This run uses the IHP SG13G2 PDK with a modified .lib file. The gates' delay, capacitance and power values were changed, so the results differ from those of the original IHP SG13G2. The other PDK files (.lef, .gds, wire RC) are unchanged.

## src/rtl/bit_unit_pkg.sv

```systemverilog
// Shared encodings for the bit unit: instruction ops, operand sources and
// the A/B/LU mux selects seen by both the sequencer and the bit unit decoders.
package bit_unit_pkg;

  typedef enum logic [3:0] {
    OP_NOP   = 4'd0,
    OP_LD    = 4'd1,
    OP_AND   = 4'd2,
    OP_OR    = 4'd3,
    OP_XOR   = 4'd4,
    OP_NAND  = 4'd5,
    OP_LDOV  = 4'd6,
    OP_LDCMP = 4'd7,
    OP_LDSEM = 4'd8
  } op_e;

  typedef enum logic [1:0] {
    SRC_IMM = 2'd0,
    SRC_RAM = 2'd1,
    SRC_REG = 2'd2,
    SRC_RSV = 2'd3
  } src_e;

  typedef enum logic [2:0] {
    A_ARG = 3'd0,
    A_RAM = 3'd1,
    A_REG = 3'd2,
    A_LU  = 3'd3,
    A_OV  = 3'd4,
    A_CMP = 3'd5,
    A_SEM = 3'd6
  } a_op_e;

  typedef enum logic [1:0] {
    B_ARG = 2'd0,
    B_RAM = 2'd1,
    B_REG = 2'd2
  } b_op_e;

  typedef enum logic [1:0] {
    LU_AND  = 2'd0,
    LU_OR   = 2'd1,
    LU_XOR  = 2'd2,
    LU_NAND = 2'd3
  } lu_op_e;

  typedef enum logic [1:0] {
    S_IDLE,
    S_RAM_WAIT,
    S_SEM_WAIT,
    S_EXEC
  } seq_state_e;

  typedef struct packed {
    a_op_e  a_op;
    b_op_e  b_op;
    lu_op_e lu_op;
    logic   needs_ram;
    logic   needs_sem;
    logic   illegal;
  } dec_t;

  // Ops LD..NAND are the only ones that take an operand from SEQ_InstrSrc.
  function automatic logic uses_src(input logic [3:0] op);
    return (op >= 4'(OP_LD)) && (op <= 4'(OP_NAND));
  endfunction

endpackage

```

## src/rtl/bit_op_decoder.sv

```systemverilog
// Combinational decode of {op, src} into bit unit mux selects and the
// sequencing needs (RAM fetch, semaphore acquire) of one instruction.
module bit_op_decoder
  import bit_unit_pkg::*;
(
  input  logic [3:0] op,
  input  logic [1:0] src,
  output dec_t       dec
);

  b_op_e b_sel;
  a_op_e a_sel;

  always_comb begin
    case (src)
      SRC_RAM: begin b_sel = B_RAM; a_sel = A_RAM; end
      SRC_REG: begin b_sel = B_REG; a_sel = A_REG; end
      default: begin b_sel = B_ARG; a_sel = A_ARG; end
    endcase
  end

  always_comb begin
    dec = '0;
    case (op)
      OP_NOP:   ;
      OP_LD:    dec.a_op = a_sel;
      OP_AND:   begin dec.a_op = A_LU; dec.b_op = b_sel; dec.lu_op = LU_AND;  end
      OP_OR:    begin dec.a_op = A_LU; dec.b_op = b_sel; dec.lu_op = LU_OR;   end
      OP_XOR:   begin dec.a_op = A_LU; dec.b_op = b_sel; dec.lu_op = LU_XOR;  end
      OP_NAND:  begin dec.a_op = A_LU; dec.b_op = b_sel; dec.lu_op = LU_NAND; end
      OP_LDOV:  dec.a_op = A_OV;
      OP_LDCMP: dec.a_op = A_CMP;
      OP_LDSEM: begin dec.a_op = A_SEM; dec.needs_sem = 1'b1; end
      default:  dec.illegal = 1'b1;
    endcase
    if (uses_src(op)) begin
      if (src == SRC_RSV) dec.illegal   = 1'b1;
      if (src == SRC_RAM) dec.needs_ram = 1'b1;
    end
  end

endmodule

```

## src/rtl/bit_unit_sequencer.sv

```systemverilog
// Sequences one bit instruction at a time: optional RAM/semaphore wait with
// timeout, then a single A write strobe carrying the decoded mux selects.
module bit_unit_sequencer
  import bit_unit_pkg::*;
#(
  parameter int TIMEOUT = 15,
  parameter int ADDR_W  = 10
) (
  input  logic              CLK,
  input  logic              CPU_Reset,
  input  logic              SEQ_InstrValid,
  output logic              SEQ_InstrReady,
  input  logic [3:0]        SEQ_InstrOp,
  input  logic [1:0]        SEQ_InstrSrc,
  input  logic [ADDR_W-1:0] SEQ_InstrAddr,
  output logic              SEQ_RAMReq,
  output logic [ADDR_W-1:0] SEQ_RAMAddr,
  input  logic              SEQ_RAMAck,
  output logic              SEQ_SemReq,
  input  logic              SEQ_SemGrant,
  output logic              BITUNIT_A_WE,
  output logic [2:0]        BITUNIT_A_OPCode,
  output logic [1:0]        BITUNIT_B_OPCode,
  output logic [1:0]        BITUNIT_LU_OPCode,
  output logic              SEQ_Busy,
  output logic              SEQ_Fault
);

  localparam int CNT_W = $clog2(TIMEOUT + 1);
  // Counter value during the final wait cycle; ack/grant there still wins.
  localparam logic [CNT_W-1:0] CNT_LAST = CNT_W'(TIMEOUT - 1);

  seq_state_e        state_q, state_d;
  logic [CNT_W-1:0]  cnt_q, cnt_d;
  logic              fault_q, fault_d;
  logic              rdy_q;
  dec_t              in_dec, dec_q;
  logic [ADDR_W-1:0] addr_q;
  logic              accept;

  bit_op_decoder u_dec (
    .op  (SEQ_InstrOp),
    .src (SEQ_InstrSrc),
    .dec (in_dec)
  );

  assign accept = SEQ_InstrValid & SEQ_InstrReady;

  always_ff @(posedge CLK or posedge CPU_Reset) begin
    if (CPU_Reset) begin
      state_q <= S_IDLE;
      cnt_q   <= '0;
      fault_q <= 1'b0;
      rdy_q   <= 1'b0;
      dec_q   <= '0;
      addr_q  <= '0;
    end else begin
      state_q <= state_d;
      cnt_q   <= cnt_d;
      fault_q <= fault_d;
      rdy_q   <= 1'b1;
      if (accept) begin
        dec_q  <= in_dec;
        addr_q <= SEQ_InstrAddr;
      end
    end
  end

  always_comb begin
    state_d           = state_q;
    cnt_d             = cnt_q;
    fault_d           = 1'b0;
    SEQ_RAMReq        = 1'b0;
    SEQ_SemReq        = 1'b0;
    BITUNIT_A_WE      = 1'b0;
    BITUNIT_A_OPCode  = '0;
    BITUNIT_B_OPCode  = '0;
    BITUNIT_LU_OPCode = '0;
    case (state_q)
      S_IDLE: begin
        if (accept) begin
          if (in_dec.illegal) begin
            fault_d = 1'b1;
          end else if (SEQ_InstrOp == 4'(OP_NOP)) begin
            state_d = S_IDLE;
          end else if (in_dec.needs_ram) begin
            state_d = S_RAM_WAIT;
            cnt_d   = '0;
          end else if (in_dec.needs_sem) begin
            state_d = S_SEM_WAIT;
            cnt_d   = '0;
          end else begin
            state_d = S_EXEC;
          end
        end
      end
      S_RAM_WAIT: begin
        SEQ_RAMReq = 1'b1;
        if (SEQ_RAMAck) begin
          state_d = S_EXEC;
        end else if (cnt_q == CNT_LAST) begin
          state_d = S_IDLE;
          fault_d = 1'b1;
        end else begin
          cnt_d = cnt_q + CNT_W'(1);
        end
      end
      S_SEM_WAIT: begin
        SEQ_SemReq = 1'b1;
        if (SEQ_SemGrant) begin
          state_d = S_EXEC;
        end else if (cnt_q == CNT_LAST) begin
          state_d = S_IDLE;
          fault_d = 1'b1;
        end else begin
          cnt_d = cnt_q + CNT_W'(1);
        end
      end
      S_EXEC: begin
        BITUNIT_A_WE      = 1'b1;
        BITUNIT_A_OPCode  = dec_q.a_op;
        BITUNIT_B_OPCode  = dec_q.b_op;
        BITUNIT_LU_OPCode = dec_q.lu_op;
        state_d           = S_IDLE;
      end
      default: state_d = S_IDLE;
    endcase
  end

  assign SEQ_InstrReady = rdy_q && (state_q == S_IDLE);
  assign SEQ_Busy       = (state_q != S_IDLE);
  assign SEQ_Fault      = fault_q;
  assign SEQ_RAMAddr    = SEQ_RAMReq ? addr_q : '0;

endmodule

```

## config.mk

```make
export PLATFORM = ihp-sg13g2
export DESIGN_NAME = bit_unit_sequencer
export DESIGN_NICKNAME = d
export VERILOG_FILES = /design/src/rtl/bit_unit_pkg.sv /design/src/rtl/bit_op_decoder.sv /design/src/rtl/bit_unit_sequencer.sv
export SDC_FILE = /design/constraint.sdc
export NUM_CORES = 1
export LEC_CHECK = 0
export BUFFER_PORTS_ARGS = -buffer_cell sg13g2_buf_2
export CORE_UTILIZATION = 59
export CTS_BUF_LIST = sg13g2_buf_2 sg13g2_buf_4 sg13g2_buf_8
export CTS_CLUSTER_DIAMETER = 50
export CTS_CLUSTER_SIZE = 6
export DETAILED_ROUTE_END_ITERATION = 8
export HOLD_SLACK_MARGIN = 0.05
export LIB_FILES = /design/modified/sg13g2_stdcell_typ_1p20V_25C.lib
export PLACE_DENSITY_LB_ADDON = 0.08
export RECOVER_POWER = 100
export SYNTH_ARGS = -nofsm -noshare
export SYNTH_HDL_FRONTEND = slang
export SYNTH_HIERARCHICAL = 1
export SYNTH_SLANG_ARGS = --single-unit
```

## constraint.sdc

```tcl
create_clock -name CLK -period 4.2 [get_ports CLK]
set_input_delay 0.42 -clock CLK [delete_from_list [all_inputs] [get_ports CLK]]
set_output_delay 0.42 -clock CLK [all_outputs]
set_load 0.01 [all_outputs]
```

## ihp-sg13g2_excerpts/config.mk

```make
# Some lines of ihp-sg13g2/config.mk
# The design's config.mk overrides what is set with ?=.
export DONT_USE_CELLS += \
sg13g2_lgcp_1 \
sg13g2_sighold \
sg13g2_slgcp_1 \
sg13g2_dfrbp_2
export CORE_MARGIN ?= 17.5
export PLACE_DENSITY ?= 0.65
export MIN_ROUTING_LAYER    ?= Metal2
export MAX_ROUTING_LAYER    ?= Metal5
```

## ihp-sg13g2_excerpts/tech.lef

```lef
# Some lines of ihp-sg13g2/lef/sg13g2_tech.lef
LAYER Metal2
  TYPE ROUTING ;
  DIRECTION VERTICAL ;
  PITCH 0.48 ;
  WIDTH 0.20 ;
END Metal2
LAYER Metal3
  TYPE ROUTING ;
  DIRECTION HORIZONTAL ;
  PITCH 0.42 ;
  WIDTH 0.20 ;
END Metal3
LAYER Metal4
  TYPE ROUTING ;
  DIRECTION VERTICAL ;
  PITCH 0.48 ;
  WIDTH 0.20 ;
END Metal4
LAYER Metal5
  TYPE ROUTING ;
  DIRECTION HORIZONTAL ;
  PITCH 0.42 ;
  WIDTH 0.20 ;
END Metal5
# Some lines of ihp-sg13g2/lef/sg13g2_stdcell.lef
SITE CoreSite
  CLASS CORE ;
  SIZE 0.48 BY 3.78 ;
END CoreSite
```

## ihp-sg13g2_excerpts/setRC.tcl

```tcl
# Some lines of ihp-sg13g2/setRC.tcl
# Resistance in kohm and capacitance in pF, per um of wire. Final timing uses extracted values instead.
set_layer_rc -layer Metal2 -resistance 2.53519E-03 -capacitance 1.69121E-04
set_layer_rc -layer Metal3 -resistance 1.54329E-03 -capacitance 1.82832E-04
set_layer_rc -layer Metal4 -resistance 6.31424E-04 -capacitance 1.66454E-04
set_layer_rc -layer Metal5 -resistance 6.84051E-04 -capacitance 8.57431E-05
set_wire_rc -signal -resistance 2.07259E-03 -capacitance 1.73072E-04
set_wire_rc -clock -resistance 2.48603E-03 -capacitance 1.44812E-04
```

## ihp-sg13g2_excerpts/modified/cells.lib

```liberty
/* modified .lib (not the original values) */
/* An excerpt, not the whole library; the values are the modified ones that the flow read. Cells:
   for some kinds of gate, the type with the most total area after synthesis of the first run. Some
   cells of the worst setup path after layout of the first run are included. Delay tables are given
   for some arcs of that path, cut to the rows and columns near its slews and loads. Of an arc's
   conditions, only those that set its delay on the path are kept. The other tables are samples, cut
   to their first index points. Everything else is left out. */
/* /design/modified/sg13g2_stdcell_typ_1p20V_25C.lib (modified) */
library (sg13g2_stdcell_typ_1p20V_25C) {
  delay_model : table_lookup;
  capacitive_load_unit (1,pf);
  leakage_power_unit : "1pW";
  time_unit : "1ns";
  voltage_unit : "1V";
  input_threshold_pct_fall : 50;
  input_threshold_pct_rise : 50;
  nom_voltage : 1.2;
  output_threshold_pct_fall : 50;
  output_threshold_pct_rise : 50;
  slew_lower_threshold_pct_fall : 20;
  slew_lower_threshold_pct_rise : 20;
  slew_upper_threshold_pct_fall : 80;
  slew_upper_threshold_pct_rise : 80;
  power_lut_template (POWER_7x7ds1) {
    variable_1 : input_transition_time;
    variable_2 : total_output_net_capacitance;
  }
  lu_table_template (TIMING_DELAY_7x7ds1) {
    variable_1 : input_net_transition;
    variable_2 : total_output_net_capacitance;
  }
  power_lut_template (passive_POWER_7x1ds1) {
    variable_1 : input_transition_time;
  }
  cell (sg13g2_a21o_2) {
    area : 14.5152;
    pin (X) {
      direction : "output";
      function : "((A1*A2)+B1)";
      timing () {
        related_pin : "A2";
        timing_sense : positive_unate;
        timing_type : combinational;
        when : "!B1";
        cell_rise (TIMING_DELAY_7x7ds1) {
          index_1 ("0.174, 0.3294");
          index_2 ("0.001, 0.0468, 0.078");
          values ( \
            "0.25303, 0.387116, 0.462014", \
            "0.318487, 0.458061, 0.532509" \
          );
        }
      }
    }
    pin (A1) {
      direction : "input";
      capacitance : 0.00260886;
      rise_capacitance : 0.00257818;
      fall_capacitance : 0.00263955;
    }
    pin (A2) {
      direction : "input";
      capacitance : 0.00260314;
      rise_capacitance : 0.00262751;
      fall_capacitance : 0.00257878;
    }
    pin (B1) {
      direction : "input";
      capacitance : 0.00247368;
      rise_capacitance : 0.00251574;
      fall_capacitance : 0.00243161;
    }
  }
  cell (sg13g2_a21oi_1) {
    area : 9.072;
    cell_leakage_power : 133.938;
    pin (Y) {
      direction : "output";
      function : "!((A1*A2)+B1)";
    }
    pin (A1) {
      direction : "input";
      capacitance : 0.00271253;
      rise_capacitance : 0.00268733;
      fall_capacitance : 0.00273773;
    }
    pin (A2) {
      direction : "input";
      capacitance : 0.00274454;
      rise_capacitance : 0.00278624;
      fall_capacitance : 0.00270284;
    }
    pin (B1) {
      direction : "input";
      capacitance : 0.00259046;
      rise_capacitance : 0.00265392;
      fall_capacitance : 0.00252701;
    }
  }
  cell (sg13g2_a221oi_1) {
    area : 14.5152;
    pin (Y) {
      direction : "output";
      function : "!((A1*A2)+(B1*B2)+C1)";
      timing () {
        related_pin : "B2";
        timing_sense : negative_unate;
        timing_type : combinational;
        when : "(A1 * !A2 * B1 * !C1)";
        cell_fall (TIMING_DELAY_7x7ds1) {
          index_1 ("0.0186, 0.0966");
          index_2 ("0.001, 0.0234");
          values ( \
            "0.0843085, 0.244301", \
            "0.135211, 0.307783" \
          );
        }
      }
    }
    pin (A1) {
      direction : "input";
      capacitance : 0.0026699;
      rise_capacitance : 0.00264712;
      fall_capacitance : 0.00269266;
    }
    pin (A2) {
      direction : "input";
      capacitance : 0.00270222;
      rise_capacitance : 0.00274568;
      fall_capacitance : 0.00265877;
    }
    pin (B1) {
      direction : "input";
      capacitance : 0.00263208;
      rise_capacitance : 0.00262459;
      fall_capacitance : 0.00263956;
    }
    pin (B2) {
      direction : "input";
      capacitance : 0.00271853;
      rise_capacitance : 0.00277672;
      fall_capacitance : 0.00266035;
    }
    pin (C1) {
      direction : "input";
      capacitance : 0.00257031;
      rise_capacitance : 0.00264003;
      fall_capacitance : 0.00250059;
    }
  }
  cell (sg13g2_and2_1) {
    area : 9.072;
    cell_leakage_power : 264.211;
    pin (X) {
      direction : "output";
      function : "(A*B)";
      timing () {
        related_pin : "A";
        timing_sense : positive_unate;
        timing_type : combinational;
        cell_rise (TIMING_DELAY_7x7ds1) {
          index_1 ("0.0186, 0.0966, 0.174");
          index_2 ("0.001, 0.0234");
          values ( \
            "0.0974573, 0.198571", \
            "0.144776, 0.24732", \
            "0.175828, 0.279587" \
          );
        }
      }
      internal_power () {
        related_pin : "B";
        rise_power (POWER_7x7ds1) {
          index_1 ("0.0186, 0.0966");
          index_2 ("0.001, 0.0234, 0.039");
          values ( \
            "0.00969446, 0.0101938, 0.0101967", \
            "0.00938861, 0.00983558, 0.00995509" \
          );
        }
      }
    }
    pin (A) {
      direction : "input";
      capacitance : 0.00274596;
      rise_capacitance : 0.00274792;
      fall_capacitance : 0.002744;
    }
    pin (B) {
      direction : "input";
      capacitance : 0.00273901;
      rise_capacitance : 0.00279666;
      fall_capacitance : 0.00268136;
    }
  }
  cell (sg13g2_buf_1) {
    area : 7.2576;
    pin (X) {
      direction : "output";
      function : "A";
      timing () {
        related_pin : "A";
        timing_sense : positive_unate;
        timing_type : combinational;
        cell_fall (TIMING_DELAY_7x7ds1) {
          index_1 ("0.0186, 0.0966");
          index_2 ("0.001, 0.0234, 0.039");
          values ( \
            "0.060603, 0.124075, 0.16419", \
            "0.0983035, 0.163456, 0.203648" \
          );
        }
      }
    }
    pin (A) {
      direction : "input";
      capacitance : 0.00205968;
      rise_capacitance : 0.00208638;
      fall_capacitance : 0.00203299;
    }
  }
  cell (sg13g2_buf_16) {
    area : 45.36;
    cell_leakage_power : 2784.63;
    pin (X) {
      direction : "output";
      function : "A";
    }
    pin (A) {
      direction : "input";
      capacitance : 0.0155154;
      rise_capacitance : 0.0157756;
      fall_capacitance : 0.0152552;
    }
  }
  cell (sg13g2_dfrbpq_1) {
    area : 48.9888;
    cell_leakage_power : 1082.29;
    pin (Q) {
      direction : "output";
      function : "IQ";
      timing () {
        related_pin : "CLK";
        timing_sense : non_unate;
        timing_type : rising_edge;
        cell_rise (TIMING_DELAY_7x7ds1) {
          index_1 ("0.0186, 0.0966, 0.174");
          index_2 ("0.001, 0.0234, 0.039");
          values ( \
            "0.181322, 0.257005, 0.307252", \
            "0.224904, 0.301254, 0.351635", \
            "0.25468, 0.33089, 0.381258" \
          );
        }
      }
    }
    pin (CLK) {
      direction : "input";
      capacitance : 0.00296356;
      rise_capacitance : 0.0031772;
      fall_capacitance : 0.0027143;
      internal_power () {
        rise_power (passive_POWER_7x1ds1) {
          index_1 ("0.0186, 0.0966");
          values ( \
            "0.0182272, 0.0175898" \
          );
        }
      }
    }
    pin (D) {
      direction : "input";
      capacitance : 0.00151899;
      rise_capacitance : 0.0015082;
      fall_capacitance : 0.0015298;
    }
    pin (RESET_B) {
      direction : "input";
      capacitance : 0.00544273;
      rise_capacitance : 0.00545335;
      fall_capacitance : 0.00543387;
    }
    ff (IQ,IQN) {
      clear : "RESET_B'";
      clocked_on : "CLK";
      next_state : "D";
    }
  }
  cell (sg13g2_inv_1) {
    area : 5.4432;
    cell_leakage_power : 98.285;
    pin (Y) {
      direction : "output";
      function : "!(A)";
      timing () {
        related_pin : "A";
        timing_sense : negative_unate;
        timing_type : combinational;
        cell_rise (TIMING_DELAY_7x7ds1) {
          index_1 ("0.0186, 0.0966");
          index_2 ("0.001, 0.0234");
          values ( \
            "0.0226212, 0.0933866", \
            "0.0438167, 0.140117" \
          );
        }
      }
    }
    pin (A) {
      direction : "input";
      capacitance : 0.00229396;
      rise_capacitance : 0.00233536;
      fall_capacitance : 0.00225257;
    }
  }
  cell (sg13g2_mux2_1) {
    area : 18.144;
    cell_leakage_power : 253.729;
    pin (X) {
      direction : "output";
      function : "(!S*A0)+(S*A1)";
      timing () {
        related_pin : "A0";
        timing_sense : positive_unate;
        timing_type : combinational;
        cell_rise (TIMING_DELAY_7x7ds1) {
          index_1 ("0.0186, 0.0966");
          index_2 ("0.001, 0.0234, 0.039");
          values ( \
            "0.118199, 0.223855, 0.290267", \
            "0.171331, 0.277485, 0.344041" \
          );
        }
      }
      internal_power () {
        related_pin : "S";
        rise_power (POWER_7x7ds1) {
          index_1 ("0.0186, 0.0966, 0.174");
          index_2 ("0.001, 0.0234, 0.039");
          values ( \
            "0.0129798, 0.013524, 0.0135634", \
            "0.0128492, 0.0133658, 0.0134493", \
            "0.0128045, 0.01322, 0.0133081" \
          );
        }
      }
    }
    pin (A0) {
      direction : "input";
      capacitance : 0.00269713;
      rise_capacitance : 0.00273832;
      fall_capacitance : 0.00265594;
    }
    pin (A1) {
      direction : "input";
      capacitance : 0.00279807;
      rise_capacitance : 0.00283909;
      fall_capacitance : 0.00275705;
    }
    pin (S) {
      direction : "input";
      capacitance : 0.0048988;
      rise_capacitance : 0.00494369;
      fall_capacitance : 0.00485391;
    }
  }
  cell (sg13g2_nand2_1) {
    area : 7.2576;
    cell_leakage_power : 158.429;
    pin (Y) {
      direction : "output";
      function : "!(A*B)";
      timing () {
        related_pin : "A";
        timing_sense : negative_unate;
        timing_type : combinational;
        cell_rise (TIMING_DELAY_7x7ds1) {
          index_1 ("0.0186, 0.0966, 0.174");
          index_2 ("0.001, 0.0234, 0.039");
          values ( \
            "0.0427098, 0.163297, 0.24458", \
            "0.0821665, 0.243484, 0.327667", \
            "0.101857, 0.307019, 0.401256" \
          );
        }
      }
    }
    pin (A) {
      direction : "input";
      capacitance : 0.00320338;
      rise_capacitance : 0.00324968;
      fall_capacitance : 0.00315708;
    }
    pin (B) {
      direction : "input";
      capacitance : 0.00330571;
      rise_capacitance : 0.00343659;
      fall_capacitance : 0.00317482;
    }
  }
  cell (sg13g2_nor2_1) {
    area : 7.2576;
    cell_leakage_power : 90.3866;
    pin (Y) {
      direction : "output";
      function : "!(A+B)";
    }
    pin (A) {
      direction : "input";
      capacitance : 0.00282783;
      rise_capacitance : 0.00280133;
      fall_capacitance : 0.00285434;
    }
    pin (B) {
      direction : "input";
      capacitance : 0.00271473;
      rise_capacitance : 0.00278328;
      fall_capacitance : 0.00264617;
    }
  }
  cell (sg13g2_nor3_1) {
    area : 9.072;
    pin (Y) {
      direction : "output";
      function : "!(A+B+C)";
      timing () {
        related_pin : "A";
        timing_sense : negative_unate;
        timing_type : combinational;
        cell_rise (TIMING_DELAY_7x7ds1) {
          index_1 ("0.0186, 0.0966, 0.174, 0.3294");
          index_2 ("0.001, 0.0234");
          values ( \
            "0.122059, 0.438207", \
            "0.162721, 0.481745", \
            "0.187415, 0.516246", \
            "0.22042, 0.578792" \
          );
        }
      }
    }
    pin (A) {
      direction : "input";
      capacitance : 0.00280021;
      rise_capacitance : 0.00276222;
      fall_capacitance : 0.00283819;
    }
    pin (B) {
      direction : "input";
      capacitance : 0.0028107;
      rise_capacitance : 0.00280176;
      fall_capacitance : 0.00281965;
    }
    pin (C) {
      direction : "input";
      capacitance : 0.00269585;
      rise_capacitance : 0.00276785;
      fall_capacitance : 0.00262385;
    }
  }
  cell (sg13g2_o21ai_1) {
    area : 9.072;
    cell_leakage_power : 260.878;
    pin (Y) {
      direction : "output";
      function : "!((A1+A2)*B1)";
      timing () {
        related_pin : "A1";
        timing_sense : negative_unate;
        timing_type : combinational;
        cell_rise (TIMING_DELAY_7x7ds1) {
          index_1 ("0.0186, 0.0966, 0.174");
          index_2 ("0.001, 0.0234");
          values ( \
            "0.118309, 0.39582", \
            "0.168766, 0.453177", \
            "0.201575, 0.502264" \
          );
        }
      }
    }
    pin (A1) {
      direction : "input";
      capacitance : 0.003911;
      rise_capacitance : 0.00401845;
      fall_capacitance : 0.00380355;
    }
    pin (A2) {
      direction : "input";
      capacitance : 0.0038751;
      rise_capacitance : 0.00409195;
      fall_capacitance : 0.00365825;
    }
    pin (B1) {
      direction : "input";
      capacitance : 0.00372317;
      rise_capacitance : 0.00382756;
      fall_capacitance : 0.00361878;
    }
  }
  cell (sg13g2_or2_1) {
    area : 9.072;
    cell_leakage_power : 179.236;
    pin (X) {
      direction : "output";
      function : "(A+B)";
      timing () {
        related_pin : "A";
        timing_sense : positive_unate;
        timing_type : combinational;
        cell_rise (TIMING_DELAY_7x7ds1) {
          index_1 ("0.0186, 0.0966, 0.174");
          index_2 ("0.001, 0.0234");
          values ( \
            "0.0873684, 0.189629", \
            "0.144972, 0.248043", \
            "0.18212, 0.286539" \
          );
        }
      }
    }
    pin (A) {
      direction : "input";
      capacitance : 0.00246875;
      rise_capacitance : 0.0024593;
      fall_capacitance : 0.00247819;
    }
    pin (B) {
      direction : "input";
      capacitance : 0.00229712;
      rise_capacitance : 0.00234896;
      fall_capacitance : 0.00224527;
    }
  }
  cell (sg13g2_tiehi) {
    area : 7.2576;
    cell_leakage_power : 82.4539;
    pin (L_HI) {
      direction : "output";
      function : "1";
    }
  }
  cell (sg13g2_xnor2_1) {
    area : 14.5152;
    cell_leakage_power : 299.941;
    pin (Y) {
      direction : "output";
      function : "!(A^B)";
      timing () {
        related_pin : "A";
        timing_sense : non_unate;
        timing_type : combinational;
        cell_rise (TIMING_DELAY_7x7ds1) {
          index_1 ("0.0186, 0.0966");
          index_2 ("0.001, 0.0234, 0.039");
          values ( \
            "0.070171, 0.240475, 0.356488", \
            "0.1057, 0.281972, 0.398454" \
          );
        }
      }
    }
    pin (A) {
      direction : "input";
      capacitance : 0.00601532;
      rise_capacitance : 0.00605083;
      fall_capacitance : 0.0059798;
    }
    pin (B) {
      direction : "input";
      capacitance : 0.00544449;
      rise_capacitance : 0.00546728;
      fall_capacitance : 0.0054217;
    }
  }
}
```

(results with the modified .lib)
# Yosys cells after proc, flatten, opt, wreduce, memory -nomap -nowiden
# Cells that the tools add are included.
dict set report totals {
  regBits 25
  elab_cells 84
}
dict set report op_classes {
  eq_ne 21
  addsub 1
  bitwise_logic 1
  order_cmp 2
  n_mux 41
  n_reduce_logical 10
}
# op count
set ops {}
lappend ops {{$mux W4} 8}
lappend ops {{$mux W2} 9}
lappend ops {{$eq A4 B3 Y1 const B} 4}
lappend ops {{$pmux W4 S4} 1}
lappend ops {{$mux W1} 15}
lappend ops {{$pmux W3 S5} 1}
lappend ops {{$pmux W4 S3} 1}
lappend ops {{$mux W10} 1}
lappend ops {{$ne A2 B2 Y1 const B} 5}
lappend ops {{$reduce_or A9 Y1} 1}
lappend ops {{$eq A2 B2 Y1 const B} 4}
lappend ops {{$eq A4 B2 Y1 const B} 2}
lappend ops {{$eq A4 B4 Y1 const B} 2}
lappend ops {{$pmux W2 S2} 2}
lappend ops {{$pmux W2 S4} 1}
lappend ops {{$reduce_and A7 Y1} 1}
lappend ops {{$add A4 B1 Y4 const B} 1}
lappend ops {{$eq A2 B1 Y1 const B} 2}
lappend ops {{$eq A4 B1 Y1 const B} 1}
lappend ops {{$ge A4 B1 Y1 const B} 1}
lappend ops {{$le A4 B3 Y1 const B} 1}
lappend ops {{$logic_not A4 Y1} 1}
lappend ops {{$reduce_or A4 Y1} 1}
lappend ops {{$mux W3} 1}
lappend ops {{8 further kinds} 9}

# Logic depth before layout (Yosys ltp)
# Gate-level depths: netlist of the first run.
dict set report depth {
  ltp_word 8
  ltp_mapped 8
  mapped_depth_nobuf 7
}

# By module
# The synthesis of the first run kept the hierarchy.
# mod area_per_inst_um2 instances cells_per_inst
set modules_own_cells {}
lappend modules_own_cells {bit_unit_sequencer 2382.1 1 126}
lappend modules_own_cells {bit_op_decoder 332.0 1 31}

# Worst setup path before layout of the first run
# No wires, ideal clock.
dict set report synth_timing {
  path_type {input -> register}
  startpoint {input port SEQ_InstrOp[1]}
  endpoint {register cnt_q[0]}
  path_buffers 1
  required_ns 4.014
  setup_time_ns 0.186
  slack_ns 2.373
  arrival_ns 1.641
  path_stages 7
  path_cell_list {buf_16 nand2_1 nand3_1 a21oi_1 nor4_2 a21o_2 a221oi_1}
}
# item line
set synth_rtl {}
lappend synth_rtl {{start: declaration} bit_unit_sequencer.sv:13} ;# input logic [3:0] SEQ_InstrOp,
lappend synth_rtl {{end signal: assignment} bit_unit_sequencer.sv:59} ;# cnt_q <= cnt_d;
lappend synth_rtl {{end: declaration} bit_unit_sequencer.sv:34} ;# logic [CNT_W-1:0] cnt_q, cnt_d;

# Use of the excerpt's cells after synthesis of the first run
# cell_type count total_area_um2
set synth_cells_by_type {}
lappend synth_cells_by_type {dfrbpq_1 25 1224.7}
lappend synth_cells_by_type {mux2_1 17 308.4}
lappend synth_cells_by_type {and2_1 24 217.7}
lappend synth_cells_by_type {buf_16 2 90.7}
lappend synth_cells_by_type {a21oi_1 9 81.6}
lappend synth_cells_by_type {inv_1 12 65.3}
lappend synth_cells_by_type {nor2_1 9 65.3}
lappend synth_cells_by_type {o21ai_1 7 63.5}
lappend synth_cells_by_type {nand2_1 8 58.1}
lappend synth_cells_by_type {a221oi_1 2 29.0}
lappend synth_cells_by_type {nor3_1 2 18.1}
lappend synth_cells_by_type {or2_1 2 18.1}
lappend synth_cells_by_type {a21o_2 1 14.5}
lappend synth_cells_by_type {buf_1 2 14.5}
lappend synth_cells_by_type {xnor2_1 1 14.5}
lappend synth_cells_by_type {tiehi 1 7.3}
lappend synth_cells_by_type {{types not in the excerpt (13)} 33 422.5}
lappend synth_cells_by_type {total 157 2714.1}

# Slew, load and delay along the final worst setup path of the first run
# Extracted parasitics: loads include the wires, and delays are computed at the effective capacitance, not at the whole load.
dict set report layout_launch {
  path_type {input -> register}
  input_arrival_ns 0.4200
}
# cell_type pins edge_in_out input_wire_delay_ns input_slew_ns load_cap_pF arc_delay_ns out_arrival_ns
set layout_arcs {}
lappend layout_arcs {buf_1 {A -> X} {fall -> fall} 0.0000 0.0001 0.0067 0.0677 0.4878}
lappend layout_arcs {buf_1 {A -> X} {fall -> fall} 0.0000 0.0338 0.0387 0.1710 0.6588}
lappend layout_arcs {nor3_1 {A -> Y} {fall -> rise} 0.0002 0.1434 0.0184 0.4295 1.0884}
lappend layout_arcs {a21oi_1 {B1 -> Y} {rise -> fall} 0.0002 0.4136 0.0157 0.2960 1.3847}
lappend layout_arcs {nor4_1 {A -> Y} {fall -> rise} 0.0003 0.2429 0.0081 0.4056 1.7906}
lappend layout_arcs {a21o_2 {A2 -> X} {rise -> rise} 0.0000 0.3249 0.0146 0.3581 2.1487}
lappend layout_arcs {a221oi_1 {B2 -> Y} {rise -> fall} 0.0000 0.0876 0.0039 0.1516 2.3004}
dict set report layout_capture {
  arrival_ns 2.3004
  required_ns 4.2588
  slack_ns 1.9584
}

(results with the modified .lib)
==> flow_results.org, run 1 <==
** Status
- The run finished with clean final reports.

** Layout
- Antenna diodes :: 0
- After filler insertion, the fill cell instance count of the layout stands at ~220.
- Commonest non-fill, non-tap cell in the layout :: sg13g2_buf_1
- In the layout the commonest cells are sg13g2_buf_1 (32), sg13g2_dfrbpq_1 (25), sg13g2_buf_2 (25).
- Ratio of cells with drive above 1 in the final layout :: 16.27%
- Area growth from synthesis to layout :: 10.70%
- After the last flow step, the layout net total stands at 229.

** Timing
- Final Cycle Share :: 53.37%
- Post-layout min period :: 2.242 ns
- Setup violations remaining at the end of the flow were counted as 0.
- Summed over all failing endpoints, the final setup total negative slack is 0 ns.
- Max-fanout violation count :: 0
- For the pin with the worst max-slew slack, the measured transition is ~0.44 ns.
- Final Hold Viols :: 0
- The worst pin sits at a relative slew slack of 82.45%.
- Unrepaired setup endpoints after global routing :: false
- Based on the critical path, the design can be clocked at up to 446.1 MHz.
- Fin Clk Skew :: 0.01447 ns
- The number of pins with negative max-slew slack in the final report came to 0.

** GRT
- The initial antenna violation count is 0.
- For this run, the total global-route usage over all layers was measured as 6.816%.
- Number of global-route vias before repair :: 1247
- Wire length of the first global-routing pass :: about 8.0 mm
- Entering global routing, the biggest net connects 9 pins.
- Total global routing overflow :: 0

** Job
- The tool flagged a number of max-cap violations equal to 0.

** Route
- Iteration-0 DRC count of the detailed router :: 76
- Before antenna repair, the detailed router went through 4 iterations.
- Wire segments on Metal4 add up to 335 um in the final route.
- Via count :: roughly 1200
- Dividing the detail-routed wire length by the instance count gives 23.58 um.
- Detailed-route DRC error count :: 0
- Detail-routed via count per cell :: ~6
- In this run the remaining antenna-violating nets after routing total 0.
- Routed wire length :: 4.929 mm
- The detailed router put a total of 2.445 mm of wire on Metal2.
- Metal3 Wirelength :: 2.147 mm

** Worst setup path
- Data on the critical path is required at its endpoint by 4.26 ns.
- Worst reg2reg path startpoint :: state_q[1]
- Kind of end point of the critical path :: flip-flop
- Critical path class :: input pin to flip-flop
- In this run the critical register-to-register path is captured at dec_q[9].
- Flop2flop setup slack :: between 2 and 2.5 ns
- Worst r2r path cells :: 6
- CP Data Arrival Time :: 2.30 ns
- CP startpoint kind :: input pin
- Worst Path Max Fanout :: 8

** Floorplanning
- Number of well taps :: 0
- Once the floorplan was initialized, standard cells occupied a little over three fifths of the core.
- For this design the top-level I/O count stands at 44.
- Die Footprint :: 10570 sq um
- Die boundary height :: 102.8 um
- From left edge to right edge, the die measures 102.8 um.
- Std-Cell Core Area :: 4318 sq um
- The floorplan has 17 rows.

** Power and ir drop
- After layout, the design draws a total of 1.234 mW.
- Lkg Pwr :: 152.6 nW
- For this design the ratio of total power to cell area is 410.6 nW/um^2.
- Worst ir drop on vdd :: 0.001745 V

** Logic synthesis
- The share of the Yosys chip area taken by registers is 45.12%.
- For this run, the number of Yosys warnings is 4.
- Cells after Synth :: 157
- Post-synth net total :: 178
- Flip-flop and latch count after synthesis :: 25
- The netlist uses 29 different library cells.
- Summing every instance area after synthesis gives 2714 sq um.
- Mean instance size in the synthesized netlist :: 17.29 sq um

** Placement
- Half-perimeter wire length of the detailed placement result :: about 4.0 mm
- RePlAce Congestion :: 0.5020
- Port bufs :: between 40 and 50

** Worst hold path
- The startpoint identified for the worst hold timing path is SEQ_InstrAddr[0].
- The path with the worst hold slack has its endpoint at addr_q[0].
- The worst hold path passes through 2 cells.
- Class of the tightest hold or removal check :: input pin to flip-flop

** CTS
- TritonCTS Buffers :: 5
- The longest clock path from root to sink contains 2 buffers.
- Post-CTS timing repair inserted 0 buffers for setup.
- Clock sinks :: 25
- TritonCTS clock tree :: done
- CTS hold repair buffers :: 0
- The H-tree generated during clock tree synthesis spans 2 levels.
- Clock-pin slew was measured on the worst setup and hold paths at around 0.090 ns.
- Clock tree synthesis selected as its root buffer the cell sg13g2_buf_2.
- Clock network latency to the later pin of the worst-skew pair :: 0.25 ns
- In this run, post-CTS repair resized a total of 0 instances.
-- registers in the layout, summed over array words and instances, names as in the netlist --
| name | cells |
|---|---|
| addr_q | 10 |
| dec_q | 7 |
| cnt_q | 4 |
| state_q | 2 |
| SEQ_Fault | 1 |
| rdy_q | 1 |
-- synth_stat cells, drive strengths merged --
cell / instances / area, sq um
xnor2: 1 / 14.52
nor3: 3 / 34.47
a21oi: 9 / 81.65
xor2: 1 / 14.52
nor4: 2 / 43.55
mux2: 18 / 328.4
dfrbpq: 25 / 1225
a221oi: 2 / 29.03
inv: 13 / 76.20
buf: 8 / 190.5
a22oi: 7 / 75.94
nand2: 8 / 58.06
nand3: 5 / 45.36
o21ai: 7 / 63.50
nor2: 11 / 87.09
or2: 2 / 18.14
tiehi: 1 / 7.258
and2: 24 / 217.7
nor2b: 8 / 76.20
a21o: 1 / 14.52
and3: 1 / 12.70
-- logic make-up (layout without fill, tap and decap cells) --
logic type | Yosys count | count (layout) | synth area share [%]
simple gates | 64 | 64 | 21.86
compound gates | 26 | 26 | 9.751
flops | 25 | 25 | 45.12
buf+inv | 21 | 73 | 9.827
mux | 18 | 18 | 12.10
xor+xnor | 2 | 2 | 1.070
other cells | 1 | 1 | 0.2674
-- per-layer routing --
layer	track usage [%]	vias up	part of all wire (%)
Metal5	0	-	0
Metal2	17.85	541	50
Metal1	-	644	-
Metal4	0	0	6.8
Metal3	10.40	60	44
-- area by class of cell --
| cell class | count | area (sq um) | area share [%] |
|---|---|---|---|
| sequential | 25 | 1225 | 40.76 |
| inverter | 13 | 76.20 | 2.536 |
| multi-input combinational | 110 | 1194 | 39.73 |
| timing repair buffer | 52 | 413.7 | 13.77 |
| tie | 1 | 7.258 | 0.2415 |
| clock buffer | 8 | 88.91 | 2.959 |
-- report_power, final --
group | total [mW] | internal [mW] | switching (mW)
Sequential | 0.796 | 0.752 | 0.0447
Clock | 0.115 | 0.0612 | 0.0536
Combinational | 0.323 | 0.190 | 0.133
-- critical path, stage by stage --
cell and delay, ns:
sg13g2_buf_1 0.07, sg13g2_buf_1 0.17, sg13g2_nor3_1 0.43, sg13g2_a21oi_1 0.30, sg13g2_nor4_1 0.41, sg13g2_a21o_2 0.36
sg13g2_a221oi_1 0.15
-- through the flow --
stage                     hold slack, ns  utilization [%]  area (sq um)  cells  worst slack, ns
after floorplan                   0.3619                -          2714    157            2.373
after global placement            0.3988            68.99          2979    201            2.146
after detailed placement          0.4060            68.99          2979    201            1.973
after CTS                         0.4183            71.05          3068    209            2.091
after global routing              0.4064            69.58          3005    209            1.741
final                             0.4294            69.58          3005    209            1.958
-- worst max path at each step --
stage,start,slack [ns],to,cells after the start
final,SEQ_InstrOp[1],1.96,cnt_q[0],7
after global routing,SEQ_InstrOp[1],1.74,cnt_q[0],7
after CTS,state_q[0],2.09,SEQ_RAMAddr[1],4
after detailed placement,SEQ_InstrOp[1],1.97,cnt_q[0],8
after global placement,SEQ_InstrOp[1],2.15,cnt_q[0],8
after floorplan,SEQ_InstrOp[1],2.37,cnt_q[0],7
Note: power is estimated with default switching activity, not from simulation.
==> inputs of run 2 (changes only) <==
Settings changed: CORE_UTILIZATION 59 to 49.
Clock period 4.2 ns to 1.95 ns, I/O delays scaled along.
(results with the modified .lib)
==> run 2 against run 1 <==
Against the previous run: register-to-register slack worse by 2.1 ns; global-route usage fell by 1.0 points; hold slack lost 0.20 ns; core utilization fell by 12 points; sequential share of layout area decreased by 0.75 points; flip-flop and latch count is the same; sequential power rose by 110%; setup slack worse by 1.7 ns; critical endpoint is now SEQ_RAMAddr[2]; die area increased by 13%; non-clock buffer count grew 1; via count decreased by 2.3%.
==> flow_results.org, run 2 (synthesized netlist as in run 1, its figures left out) <==
** Status
- The flow ran to the end, and the final reports show no timing, DRC or antenna violations.

** Layout
- After routing the design area is 3061 sq um.
- Antenna diodes :: 0
- addr_q holds more flip-flops than any other register.
- The layout has approximately 320 filler cells.
- Ratio of cells with drive above 1 in the final layout :: 17.62%
- The library cells used most frequently in the layout, excluding fill and tap cells, are sg13g2_buf_1 (33), sg13g2_dfrbpq_1 (25), sg13g2_and2_1 (24).
- The register with the most flip-flops in the layout has 10 of them.
- Registers with the most flip-flops :: addr_q x10, dec_q x7, cnt_q x4
- Once layout is complete, the cells apart from fillers number 210.
- The final layout contains 230 nets.
- Area growth from synthesis to layout :: 12.77%
- Leaving out fill and tap cells, the most frequent cell in the layout is sg13g2_buf_1.

** Floorplanning
- Number of top-level pins :: 44
- Starting utilization of the core area :: 51.13%
- Die Footprint :: 11970 sq um
- Std-Cell Core Area :: 5309 sq um
- Number of core rows :: 19
- The flow inserted 0 tap cells.
- The die is 109.4 um tall.
- The die is 109.4 um wide.

** Timing
- The number of pins with negative max-slew slack in the final report is 0.
- Setup violations remaining at the end of the flow were counted as 0.
- Final hold slack :: around 0.23 ns
- Setup repair after global routing left no endpoint under its margin.
- Post-layout min period :: 1.737 ns
- Tightest Pin Transition :: roughly 0.33 ns
- Headroom to the max-slew limit came out at 86.67%.
- The number of hold violations in the final report came to 0.
- Sum of negative setup slack :: 0 ns
- Final Cycle Share :: ~90%
- For the final database, setup skew stands at between 0.009 and 0.01 ns.
- Max-fanout violation count :: 0
- Achievable clock frequency :: 575.9 MHz

** CTS
- Hold repair after CTS inserted 0 buffers.
- Root buffer cell :: sg13g2_buf_4
- Postcts setup bufs :: 0
- Clock sinks :: 25
- The clock passes through at most 2 buffers.
- TritonCTS clock tree :: done
- TritonCTS Buffers :: 5
- Clock transition at the registers of the reported paths :: 0.06 ns
- Number of resized instances in the post-cts repair step :: 0
- Maximum level of the CTS H-tree :: 2
- Clock network latency to the later pin of the worst-skew pair :: 0.23 ns

** Placement
- Port bufs :: 43
- Post-Place Cells :: 202
- Standard cell area after detailed placement :: 3005 sq um
- The congestion estimate from routability-driven global placement came to about 0.5.
- The HPWL after detailed placement is 3.937 mm.

** Power and ir drop
- Worst ir drop on vdd :: 0.003875 V
- Power per unit of standard cell area :: 890.0 nW/um^2
- Overall power consumption after layout is estimated at 2.724 mW.
- The analysis attributes to cell leakage a power of 230.5 nW.

** Worst hold path
- The path with the worst hold slack has its endpoint at addr_q[5].
- Instance count along the most critical hold path :: 2
- The worst hold path belongs to the class input pin to flip-flop.
- Source of the worst hold timing path :: SEQ_InstrAddr[5]

** Job
- Max cap viols :: 0

** Worst setup path
- CP startpoint kind :: flip-flop
- Critical path class :: flip-flop to primary output
- CP Data Arrival Time :: 1.54 ns
- Worst Path Max Fanout :: 8
- In this run the register-to-register setup slack is 0.24 ns.
- STA classifies the critical path endpoint as a primary output.
- Worst reg2reg path startpoint :: state_q[0]
- Counting cells, the worst reg-to-reg path comes to 5.
- Worst Path Required :: approximately 1.8 ns
- In this run the critical register-to-register path is captured at addr_q[9].

** GRT
- Number of antenna violations at the first check in global routing :: 0
- Number of global-route vias before repair :: 1270
- The first global-routing pass estimated 7.804 mm of wire.
- After global routing the overflow that remains totals 0.
- All-layer global routing usage :: slightly below 6%
- Entering global routing, the biggest net connects 9 pins.

** Route
- Routed wire length :: 4.797 mm
- Detailed-route DRC error count :: 0
- For this run, the detailed router's first-pass iteration total came to 4.
- Using the TritonRoute via totals, the vias-per-cell ratio works out to 5.790.
- Via count :: 1216
- In this run the remaining antenna-violating nets after routing total 0.
- After detailed routing, the average wire length per cell comes to 22.84 um.
- Iteration-0 DRC count of the detailed router :: 47
-- run 2: how the worst max path moves through the flow --
| stage | start | end | slack, ns |
|---|---|---|---|
| 2_1_floorplan | SEQ_InstrOp[1] | cnt_q[0] | 0.35 |
| 3_3_place_gp | SEQ_InstrSrc[0] | cnt_q[0] | 0.14 |
| 3_5_place_dp | SEQ_InstrSrc[0] | cnt_q[0] | 0.07 |
| 4_1_cts | state_q[0] | SEQ_RAMAddr[2] | 0.21 |
| 5_1_grt | SEQ_InstrSrc[0] | cnt_q[0] | 0.07 |
| 6_report | state_q[0] | SEQ_RAMAddr[2] | 0.21 |
-- run 2: power by group --
part | total (mW) | internal (mW) | switching (mW)
combinational | 0.710 | 0.416 | 0.294
clock | 0.300 | 0.186 | 0.115
sequential | 1.71 | 1.63 | 0.0830
-- run 2: layer usage --
layer | up-vias | global-route usage [%] | part of all wire, % | wire [um]
Metal1 | 652 | - | - | -
Metal2 | 543 | 14.81 | 53 | 2539
Metal3 | 21 | 9.031 | 46 | 2191
Metal4 | 0 | 0 | 1.4 | 67
Metal5 | - | 0 | 0 | 0
-- run 2: area by class of cell --
cell class	instances	area (sq um)	share of cell area [%]
sequential	25	1225	40.01
multi-input combinational	110	1216	39.72
inverter	13	76.20	2.490
clock buffer	8	116.1	3.794
timing repair buffer	53	420.9	13.75
tie	1	7.258	0.2371
-- run 2: worst max-delay path, stage by stage (launching register included) --
cell,delay [ns]
sg13g2_dfrbpq_1,0.32
sg13g2_nor2b_1,0.26
sg13g2_buf_1,0.20
sg13g2_buf_1,0.22
sg13g2_and2_1,0.20
sg13g2_buf_1,0.11
-- run 2: through the flow --
step           setup slack [ns]  utilization, %
2_1_floorplan            0.3481               -
3_3_place_gp             0.1404           56.60
3_5_place_dp            0.07441           56.60
4_1_cts                  0.2062           58.78
5_1_grt                 0.07348           57.66
6_report                 0.2135           57.66
==> inputs of run 3 (changes only) <==
Settings changed: BUFFER_PORTS_ARGS -buffer_cell sg13g2_buf_2 to -buffer_cell sg13g2_buf_4, CORE_UTILIZATION 49 to 39.
(results with the modified .lib)
==> run 3 against run 2 <==
Against the previous run: hold slack worse by 0.0018 ns; non-clock buffer count unchanged; global-route usage down 0.59 points; critical path depth unchanged; wire length up 2.5%; power up 2.8%; final cell count unchanged; via count down 1.5%; critical endpoint is now SEQ_RAMAddr[0].
==> flow_results.org, run 3 (synthesized netlist as in run 1, its figures left out) <==
** GRT
- The first global-routing pass estimated slightly above 8 mm of wire.
- Global routing used 5.177% of the available tracks across all layers.
- Number of antenna violations at the first check in global routing :: 0
- Largest net degree at the start of global routing :: 9
- Number of global-route vias before repair :: ~1300
- Total global routing overflow :: 0

** Floorplanning
- After floorplanning, the core was divided into 21 placement rows.
- The initial utilization of the core area, before any placement, comes to 41.18%.
- Std-Cell Core Area :: 6592 sq um
- Horizontal extent of the die :: 118.4 um
- The floorplan step defined a die boundary enclosing 14020 sq um.
- Number of well taps :: 0
- In this run the count of I/O pins placed on the die edge is 44.
- In this run the vertical extent of the chip is 118.4 um.

** Layout
- In the final layout, the registers with the most flip-flops are addr_q x10, dec_q x7, cnt_q x4.
- Register containing the most flip-flops in the final layout :: addr_q
- The library cell used most frequently in the layout, excluding fill and tap cells, is sg13g2_buf_4.
- Max FFs per register :: 10
- Final non-filler cell total :: 210
- Nets@finish :: 230
- Ratio of cells with drive above 1 in the final layout :: 20.00%
- Antenna diodes :: 0
- Post-Route Utilization :: 50.10%
- The area growth from synthesis to layout is 21.66%.
- Most frequent cells in the layout :: sg13g2_buf_4 (34), sg13g2_dfrbpq_1 (25), sg13g2_and2_1 (24)

** Timing
- Achievable clock frequency :: 579.5 MHz
- Final Cycle Share :: 88.49%
- Unrepaired setup endpoints after global routing :: false
- The number of max-fanout violations in the final report came to 0.
- The number of pins with negative max-slew slack in the final report was 0.
- In this run the tightest slew margin relative to its limit is 88.65%.
- For the finished layout, the period the worst path requires is 1.726 ns.
- Fin Clk Skew :: approximately 0.0064 ns
- Tightest Pin Transition :: ~0.28 ns
- In the final timing run, aggregate negative setup slack is 0 ns.
- The number of hold violations in the final report is 0.
- Final hold analysis gives a worst-case slack of between 0.2 and 0.25 ns.
- Number of failing setup endpoints in the final timing report :: 0

** Worst setup path
- Worst Path Required :: 1.75 ns
- Flop2flop setup slack :: 0.26 ns
- Crit path max-delay cell type :: sg13g2_dfrbpq_1
- Critical path class :: flip-flop to primary output
- In this design, the critical path's most frequently occurring cell is sg13g2_buf_1.
- Delay contributed by the slowest stage of the critical path :: 0.32 ns
- In this run the number of cells on the critical path is 5.
- Number of buffer and inverter instances along the worst setup path :: 3
- CP startpoint kind :: flip-flop
- The worst register-to-register path begins at state_q[1].
- The number of cells on the worst reg-to-reg path is 6.
- At the worst endpoint, the arrival time is 1.53 ns.
- Worst Path Max Fanout :: 8
- Kind of end point of the critical path :: primary output
- In this design, the largest share of critical-path delay is due to buffers and inverters.
- End of the critical path :: SEQ_RAMAddr[0]
- In this run the critical register-to-register path is captured at addr_q[0].
- Worst setup path start :: state_q[0]
- Walking the worst path, the cells encountered are nor2b_1, buf_1, buf_1, and2_1, buf_4.

** Route
- The final route contains around 1200 vias.
- Metal4 routed wirelength :: 60 um
- Detail-routed via count per cell :: ~5.7
- The detailed router put a total of 2.518 mm of wire on Metal2.
- Detail Route Antenna Nets :: 0
- In the detailed route, the total length drawn on Metal3 is approximately 2.3 mm.
- For this block, the routed nets add up to 4.917 mm of wire.
- In this run, the number of DRC markers left after iteration 0 of detailed routing was 35.
- For this run, design rule violations remaining after detail routing come to 0.
- Before antenna repair, the detailed router went through 4 iterations.
- WL/cell :: ~23 um

** CTS
- CTS hold repair buffers :: 0
- The number of setup buffers added after CTS is 0.
- Number of resized instances in the post-cts repair step :: 0
- Root buffer cell :: sg13g2_buf_4
- Clock transition at the registers of the reported paths :: 0.06 ns
- Clock sinks :: 25
- TritonCTS built the clock tree.
- Clock network latency to the later pin of the worst-skew pair :: 0.23 ns
- The longest clock path from root to sink contains 2 buffers.
- Maximum level of the CTS H-tree :: 2
- The number of clock buffers added by TritonCTS is 5.

** Power and ir drop
- Lkg Pwr :: 331.8 nW
- In this run the power density over the cells is 847.7 nW/um^2.
- Worst ir drop on vdd :: between 0.005 and 0.006 V

** Placement
- RePlAce Congestion :: 0.4934
- Port buffering added 43 buffers.
- Summed over all nets, the half-perimeter wirelength after detailed placement is 4.059 mm.
- Post-Place Cells :: 202

** Status
- Outcome :: complete, no violations

** Worst hold path
- The worst hold path belongs to the class input pin to flip-flop.
- The worst hold path was traced through 2 stages.

** Job
- Max cap viols :: 0
==> run 3: cell count changes in the layout (fill, tap and decap cells not counted) <==
cell	previous run	this run
sg13g2_buf_2	20	0
sg13g2_dlygate4sd1_1	0	1
sg13g2_inv_4	1	0
sg13g2_buf_4	8	34
sg13g2_dlygate4sd2_1	0	12
sg13g2_buf_1	33	14
sg13g2_inv_1	12	13
==> run 3: report_power, final <==
part	switching (mW)	total (mW)	internal, mW
registers	0.0926	1.72	1.63
logic	0.284	0.773	0.489
clock network	0.117	0.303	0.186
==> run 3: area by class of cell <==
| cell class | instances | area [sq um] |
|---|---|---|
| tie cells | 1 | 7.258 |
| inverters | 13 | 70.76 |
| multi-input cells | 110 | 1216 |
| flip-flops and latches | 25 | 1225 |
| fillers | 402 | 3290 |
| clock buffers | 8 | 116.1 |
| repair buffers | 53 | 667.7 |
==> run 3: how the worst min path moves through the flow <==
stage | from | endpoint | slack, ns
after global placement | cnt_q[3] | cnt_q[3] | 0.39
after detailed placement | addr_q[5] | addr_q[5] | 0.41
after CTS | SEQ_InstrAddr[2] | addr_q[2] | 0.22
after floorplan | cnt_q[3] | cnt_q[3] | 0.36
after global routing | SEQ_InstrAddr[4] | addr_q[4] | 0.21
final | SEQ_InstrAddr[4] | addr_q[4] | 0.23
==> run 3: stage by stage <==
step	instance area (sq um)	total power [mW]	worst slack, ns
after CTS	3340	2.855	0.2232
final	3302	2.799	0.2244
after global placement	3224	2.543	0.1258
after global routing	3302	2.926	0.04463
after detailed placement	3224	2.558	0.06520
after floorplan	2714	2.335	0.3481
==> run 3: layer usage <==
layer / global-route usage [%] / up-vias / share of wire [%]
Metal1: - / 650 / -
Metal2: 12.36 / 531 / 51
Metal3: 8.630 / 15 / 48
Metal4: 0.1694 / 2 / 1.2
Metal5: 0 / - / 0.020
